--- src/rtl/pn_stack_eval.sv ---
// Polish-notation expression evaluator.
// Buffers one expression of tokens, then evaluates it one token per cycle
// on an internal operand stack. Prefix expressions are walked from the last
// token back to the first, with the operand order swapped on each pop.
module pn_stack_eval #(
  parameter int IN_W    = 3,
  parameter int DATA_W  = 32,
  parameter int MAX_TOK = 16,
  parameter int STACK_D = 8
) (
  input  logic              clk,
  input  logic              rst,
  input  logic              mode,
  input  logic              in_valid,
  input  logic              operator,
  input  logic [IN_W-1:0]   in,
  input  logic              in_last,
  output logic              in_ready,
  output logic              out_valid,
  output logic [DATA_W-1:0] out,
  output logic [4:0]        err
);

  localparam int CW = $clog2(MAX_TOK + 1);
  localparam int TW = (MAX_TOK > 1) ? $clog2(MAX_TOK) : 1;
  localparam int PW = $clog2(STACK_D + 1);
  localparam int SW = (STACK_D > 1) ? $clog2(STACK_D) : 1;

  typedef enum logic [1:0] {IDLE, LOAD, EVAL, DONE} state_t;

  state_t state, state_nx;

  logic                     mode_q;
  logic                     tok_op  [MAX_TOK];
  logic [IN_W-1:0]          tok_val [MAX_TOK];
  logic [CW-1:0]            count;
  logic [CW-1:0]            step;
  logic [PW-1:0]            sp;
  logic signed [DATA_W-1:0] stack [STACK_D];

  logic err_tok, err_ovf, err_unf, err_ill;

  logic                     accept;
  logic                     last_step;
  logic                     tok_full;
  logic [CW-1:0]            pos;
  logic [TW-1:0]            rd_idx;
  logic                     cur_op;
  logic [IN_W-1:0]          cur_val;
  logic                     cur_illegal;
  logic signed [DATA_W-1:0] top_v, nxt_v, opa, opb, sum, alu_res, push_v;
  logic [4:0]               err_all;

  assign accept    = in_valid && in_ready;
  assign tok_full  = (count == CW'(MAX_TOK));
  assign last_step = (step == count - CW'(1));

  // Select the token being evaluated and compute the operator result
  always_comb begin
    pos         = mode_q ? step : (count - CW'(1) - step);
    rd_idx      = TW'(pos);
    cur_op      = tok_op[rd_idx];
    cur_val     = tok_val[rd_idx];
    cur_illegal = (cur_val > IN_W'(5));
    top_v       = stack[SW'(sp - PW'(1))];
    nxt_v       = stack[SW'(sp - PW'(2))];
    // postfix pops b first; prefix pops a first
    opa         = mode_q ? nxt_v : top_v;
    opb         = mode_q ? top_v : nxt_v;
    sum         = opa + opb;
    push_v      = {{(DATA_W-IN_W){1'b0}}, cur_val};
    case (cur_val)
      IN_W'(0): alu_res = sum;
      IN_W'(1): alu_res = opa - opb;
      IN_W'(2): alu_res = opa * opb;
      IN_W'(3): alu_res = sum[DATA_W-1] ? -sum : sum;
      IN_W'(4): alu_res = (opa > opb) ? opa : opb;
      IN_W'(5): alu_res = (opa < opb) ? opa : opb;
      default:  alu_res = '0;
    endcase
  end

  // State register
  always_ff @(posedge clk or posedge rst) begin
    if (rst) state <= IDLE;
    else     state <= state_nx;
  end

  // Next-state logic
  always_comb begin
    state_nx = state;
    case (state)
      IDLE: if (accept) state_nx = in_last ? EVAL : LOAD;
      LOAD: if (accept && in_last) state_nx = EVAL;
      EVAL: if (last_step) state_nx = DONE;
      DONE: state_nx = IDLE;
      default: state_nx = IDLE;
    endcase
  end

  // Outputs decoded from state; result and flags only visible in DONE
  always_comb begin
    in_ready  = (state == IDLE) || (state == LOAD);
    out_valid = (state == DONE);
    err_all   = {err_ill, (sp != PW'(1)), err_unf, err_ovf, err_tok};
    err       = '0;
    out       = '0;
    if (state == DONE) begin
      err = err_all;
      if (err_all == 5'd0) out = stack[0];
    end
  end

  // Token count, evaluation step, stack pointer and sticky error flags
  always_ff @(posedge clk or posedge rst) begin
    if (rst) begin
      mode_q  <= 1'b0;
      count   <= '0;
      step    <= '0;
      sp      <= '0;
      err_tok <= 1'b0;
      err_ovf <= 1'b0;
      err_unf <= 1'b0;
      err_ill <= 1'b0;
    end else begin
      case (state)
        IDLE: if (accept) begin
          mode_q  <= mode;
          count   <= CW'(1);
          step    <= '0;
          sp      <= '0;
          err_tok <= 1'b0;
          err_ovf <= 1'b0;
          err_unf <= 1'b0;
          err_ill <= 1'b0;
        end
        LOAD: if (accept) begin
          if (tok_full) err_tok <= 1'b1;
          else          count   <= count + CW'(1);
        end
        EVAL: begin
          step <= step + CW'(1);
          if (!cur_op) begin
            if (sp == PW'(STACK_D)) err_ovf <= 1'b1;
            else                    sp      <= sp + PW'(1);
          end else begin
            if (cur_illegal) err_ill <= 1'b1;
            if (sp < PW'(2)) err_unf <= 1'b1;
            else             sp      <= sp - PW'(1);
          end
        end
        default: ;
      endcase
    end
  end

  // Token buffer writes; tokens past the buffer depth are dropped
  always_ff @(posedge clk) begin
    if (state == IDLE && accept) begin
      tok_op[0]  <= operator;
      tok_val[0] <= in;
    end else if (state == LOAD && accept && !tok_full) begin
      tok_op[TW'(count)]  <= operator;
      tok_val[TW'(count)] <= in;
    end
  end

  // Operand stack writes: push an operand, or replace the two top entries with the result
  always_ff @(posedge clk) begin
    if (state == EVAL) begin
      if (!cur_op) begin
        if (sp != PW'(STACK_D)) stack[SW'(sp)] <= push_v;
      end else if (sp >= PW'(2)) begin
        stack[SW'(sp - PW'(2))] <= alu_res;
      end
    end
  end

endmodule
--- config.mk ---
export PLATFORM = asap7
export DESIGN_NAME = pn_stack_eval
export DESIGN_NICKNAME = d
export VERILOG_FILES = /design/src/rtl/pn_stack_eval.sv
export SDC_FILE = /design/constraint.sdc
export NUM_CORES = 2
export LEC_CHECK = 0
export BUFFER_PORTS_ARGS = -buffer_cell BUFx2_ASAP7_75t_R
export CORE_UTILIZATION = 53
export CORNER = TC
export DETAILED_ROUTE_END_ITERATION = 7
export GPL_TIMING_DRIVEN = 0
export HOLD_SLACK_MARGIN = 12.0
export PLACE_DENSITY = 0.69
export SYNTH_ARGS = -nofsm -noshare
export SYNTH_HDL_FRONTEND = slang
export SYNTH_SLANG_ARGS = --single-unit
--- constraint.sdc ---
# times in ps, capacitances in fF
create_clock -name clk -period 1670 [get_ports clk]
set_clock_uncertainty 15 [all_clocks]
set_input_delay 167 -clock clk [delete_from_list [all_inputs] [get_ports clk]]
set_output_delay 167 -clock clk [all_outputs]
set_load 10 [all_outputs]
* After elaboration in Yosys (flattened, before gate mapping)
Memories as Yosys holds them, arrays and structs flattened. Cells that the tools add are included.
Storage, ports and cells: RAM bits 320, input port bits 9, output and inout bits 39, bits in registers 21, memories kept 3, logic and storage cells 139
Cells by class: reductions and logical operators 24, $mul 1, mux-type cells 61, $lt $le $gt $ge 5, add/subtract/negate cells 10, equality and inequality tests 26
Memories:
- stack | words 8, bits a word 32, read ports 3, clocked after memory_dff 0, write ports 1, RTL line 39 | logic signed [DATA_W-1:0] stack [STACK_D];
- tok_val | words 16, bits a word 3, read ports 1, clocked after memory_dff 0, write ports 1, RTL line 35 | logic [IN_W-1:0] tok_val [MAX_TOK];
- tok_op | words 16, bits a word 1, read ports 1, clocked after memory_dff 0, write ports 1, RTL line 34 | logic tok_op [MAX_TOK];
Operators with widths (number):
- $mux 32 | 8
- $pmux 32 s6 | 1
- $add 32x32->32 | 1
- $gt 32x32->1 | 1
- $lt 32x32->1 | 1
- $mul 32x32->32 | 1
- $neg 32->32 | 1
- $reduce_or 32->1 | 1
- $sub 32x32->32 | 1
- $mux 4 | 7
- $mux 1 | 26
- $mux 5 | 5
- $reduce_and 4->1 | 6
- $ne 2x2->1 const B | 11
- $pmux 5 s2 | 2
- $add 5x1->5 const B | 2
- $mux 2 | 4
- $pmux 1 s2 | 4
- $pmux 2 s4 | 1
- $pmux 4 s2 | 1
- $eq 3x2->1 const B | 2
- $eq 3x3->1 const B | 2
- $mux 3 | 2
- $ne 3x3->1 const B | 2
- other kinds (27) | 34

* Longest topological paths before layout
word-level depth 10, mapped depth 47, gate-level depth less buffers 40

* Worst setup path after synthesis
Ideal clock, no wire load.
path kind register to register, start register sp[1], end memory stack[5][30], cell stages (with the launch flop) 44, path buffers 8, arrival 1466.9 ps, data required time 1648.8 ps, slack 181.9 ps, setup time 6.2 ps, period minus slack after synthesis 1488.1 ps, cells stage by stage DFFASRHQNx1 > BUFx6f > BUFx3 > BUFx2 > OA211x2 > OR3x1 > AND2x2 > AO21x1 > BUFx2 > BUFx2 > BUFx2 > BUFx2 > NAND2x1 > FAx1 > FAx1 > INVx1 > FAx1 > XNOR2x2 > [... 8 more ...] > FAx1 > MAJx2 > MAJx2 > AO21x1 > OA211x2 > AOI211x1 > OA211x2 > AOI221x1 > MAJx2 > OA211x2 > OR5x1 > AND4x1 > XNOR2x2 > AND2x2 > OR4x1 > AO221x1 > BUFx2 > AO22x1
On the way: cells in the longest elaborated chain, start to end 8, elaborated cells on any way between the ends 29
RTL lines:
- from (decl) | RTL line 38 | logic [PW-1:0] sp;
- from (signal assigned) | RTL line 145 | else sp <= sp + PW'(1);
- from (signal assigned) | RTL line 149 | else sp <= sp - PW'(1);
- $sub 4x1->4 or $sub 3x2->3 (tied branches)
- $mem_v2 8x32
- $mux 32 (on tied branches) | RTL line 68, 69
- $add 32x32->32 | RTL line 70 | sum = opa + opb;
- $neg 32->32 | RTL line 76 | IN_W'(3): alu_res = sum[DATA_W-1] ? -sum : sum;
- $mux 32 | RTL line 76
- $pmux 32 s6 | RTL line 72 | case (cur_val)
- $mux 32 (no line)
- to (decl) | RTL line 39
Several ways; a longest one is shown, not always the timed one.

* Final worst setup path
start register sp[1], end memory stack[6][30]
Same word-level chain as after synthesis.

==> metrics.txt <==
status=finished clean; Total Negative Setup Slacks=0 ps; Yosys reg bits=341; Area Overhead vs Synth=3.88%; R2R depth=42; overall die area=1400 sq um; CP startpoint=sp[1]$_DFFE_PP0P_; Synth Warn #=1; area of the multi-input gates=495 sq um; sequential share of the synthesized area=0.153; final core occ=0.555; DRT iter0 DRCs=roughly 1,500; FMAX=613 MHz; grt M4 use=0.0701; clock latency on the worst-skew pair=103 ps; worst r2r dst=stack[6][30]$_DFFE_PP_; max_cap viols=0; busiest layer in global routing=M2; min Tclk post-route=1633 ps; crit path kind=reg -> reg; die width=37.4 microns; Critical Path Sink=stack[6][30]$_DFFE_PP_; r2r startpoint=sp[1]$_DFFE_PP0P_; slowest stage cell on the critical path=FAx1; startpoint class of the critical path=flip-flop; DR vias/cell=around 9; pin count of the biggest net entering global routing=29; M3 usage=0.390; FFs w/ async S/R, synth=0.0616; Synth Flop Type=DFFHQNx1; Rel. slew slack=0.423; vias in the first global route=approximately 48,000; Die H=between 30 and 40 microns; most common library cell in the layout ignoring fill and taps=INVx1; Mapped Cells=a little under 6,000; Root Driver=BUFx8; detailed placement HPWL=between 15,000 and 20,000 microns; GP Congestion=0.708; PortBufs=47; critical-path maximum fanout=10; Final nets=6,337; Post-DRT Antenna Nets=0; core area=1240 sq um; first-pass detailed-route iteration total=6; Ports=48; Filler cells=7,038; Longest Clk Path Bufs=3; fin crit share=0.978; DRC=0; endpoints failing setup=0; CTS Buf Count=20; CP peak stage delay=76 ps; CTS tree=done; drt wl/cell=approximately 3.7 microns; WL final=23,100 microns; Worst Max-Slew Pin Slew=185 ps; Netlist Area Pre-Place=662 sq um; commonest non-fill, non-tap cells in the layout=INVx1, AND2x2, NAND2x1; Hold WC Path Type=reg -> reg; reg-to-reg setup timing slack=37 ps; Tot GR Track Use=0.192; Antenna Cells=0; worst path arrival time=roughly 1700 ps; Fin Hold WS=roughly 39 ps; M2 usage=0.402; final count of hold timing violations=0; CTS H-tree lvls=1; vias=56,500; clk sinks=341; initial core utilization=0.534; Mean Syn Cell Area=0.114 sq um; Req. time, crit path=between 1500 and 2000 ps; hold buffers post-CTS=0; first-pass GRT wire length=approximately 32,000 microns; share of cells above drive strength 1=0.390; total grt overflow=0; clk slew on worst S/H paths=around 19 ps; Worst Setup End Kind=flip-flop; Rows=130; final-report max-slew violation count=0; register area=101 sq um; Cell variety after synth=between 50 and 60; cell repeated most along the worst path=FAx1
## sequential cells by signal, summed over array words and instances, names as in the netlist
name and cells:
count 5, err_ill 1, err_ovf 1, err_tok 1, err_unf 1, mode_q 1, sp 4, stack 256
state 2, step 5, tok_op 16, tok_val 48
## synthesized netlist by cell type, types with 57 or more instances
library cell / instances / share of area
XOR2x2: 80 / 0.019
FAx1: 391 / 0.12
XNOR2x2: 309 / 0.075
MAJx2: 71 / 0.014
AO21x1: 394 / 0.052
AOI21x1: 65 / 0.011
OAI22x1: 57 / 0.013
AND2x2: 673 / 0.089
INVx1: 810 / 0.053
NOR2x1: 241 / 0.032
OA21x2: 234 / 0.036
AO32x1: 57 / 0.010
DFFHQNx1: 320 / 0.14
AO221x1: 84 / 0.018
NAND2x1: 492 / 0.065
AND3x1: 202 / 0.027
BUFx2: 351 / 0.039
OR3x1: 204 / 0.027
OR2x2: 101 / 0.013
OA211x2: 232 / 0.041
## area by class of cell
cell class,count,area share
tap,326,0.0138
buffer,390,0.0440
tie,21,0.00133
inverter,814,0.0518
clock buffer,29,0.0113
sequential,341,0.147
timing repair buffer,79,0.00922
clock inverter,6,0.00157
multi-input combinational,4270,0.720
## kinds of logic (layout without fill, tap and decap cells)
logic type | count (synthesis) | in the layout | share of synthesized area
compound gates | 1358 | 1358 | 0.239
xor+xnor | 392 | 392 | 0.0950
fa+ha+maj | 462 | 462 | 0.135
buf+inv | 1207 | 1318 | 0.0995
flops | 341 | 341 | 0.153
other cells | 1 | 21 | 0.0000660
simple gates | 2058 | 2058 | 0.279
## worst max-delay path, delay by kind of cell, from the launching register on
kind | cells | cell delay (ps)
adder cells (fa/ha/maj) | 10 | 431
buffers and inverters | 11 | 353
AO/OA/AOI/OAI | 9 | 314
AND/OR/NAND/NOR | 8 | 272
XOR/XNOR | 4 | 144
flip-flops | 1 | 61
## worst min-delay path by stage
| stage | startpoint | end | slack [ps] | cells after the start |
|---|---|---|---|---|
| floorplan | stack[3][15]$_DFFE_PP_ | stack[3][15]$_DFFE_PP_ | 36 | 1 |
| global placement | stack[5][15]$_DFFE_PP_ | stack[5][15]$_DFFE_PP_ | 37 | 1 |
| detailed placement | stack[7][26]$_DFFE_PP_ | stack[7][26]$_DFFE_PP_ | 38 | 1 |
| CTS | stack[7][26]$_DFFE_PP_ | stack[7][26]$_DFFE_PP_ | 38 | 1 |
| global route | stack[5][15]$_DFFE_PP_ | stack[5][15]$_DFFE_PP_ | 40 | 1 |
| finish | stack[7][26]$_DFFE_PP_ | stack[7][26]$_DFFE_PP_ | 39 | 1 |
## per-stage QoR
step                worst slack (ps)  area, sq um  std cells
floorplan                        182          663       5839
global placement               -79.4          676       6212
detailed placement             -89.2          676       6212
CTS                             5.35          686       6255
global route                   -1.29          688       6276
finish                          37.4          688       6276
## layer usage
layer	wire length [microns]	share of wire
M7	37	0.0016
M6	35	0.0015
M5	1470	0.064
M4	3640	0.16
M3	11000	0.48
M2	6860	0.30
## timing repair
action	in CTS	in global routing
gates cloned	0	0
resized for setup	1	22
endpoints found under the setup margin	24	21
pin swaps	7	31
setup buffers	10	22
Power is left out: the tool's default activity adds up to more than one toggle a clock period on the data nets, which glitch-free logic cannot reach.
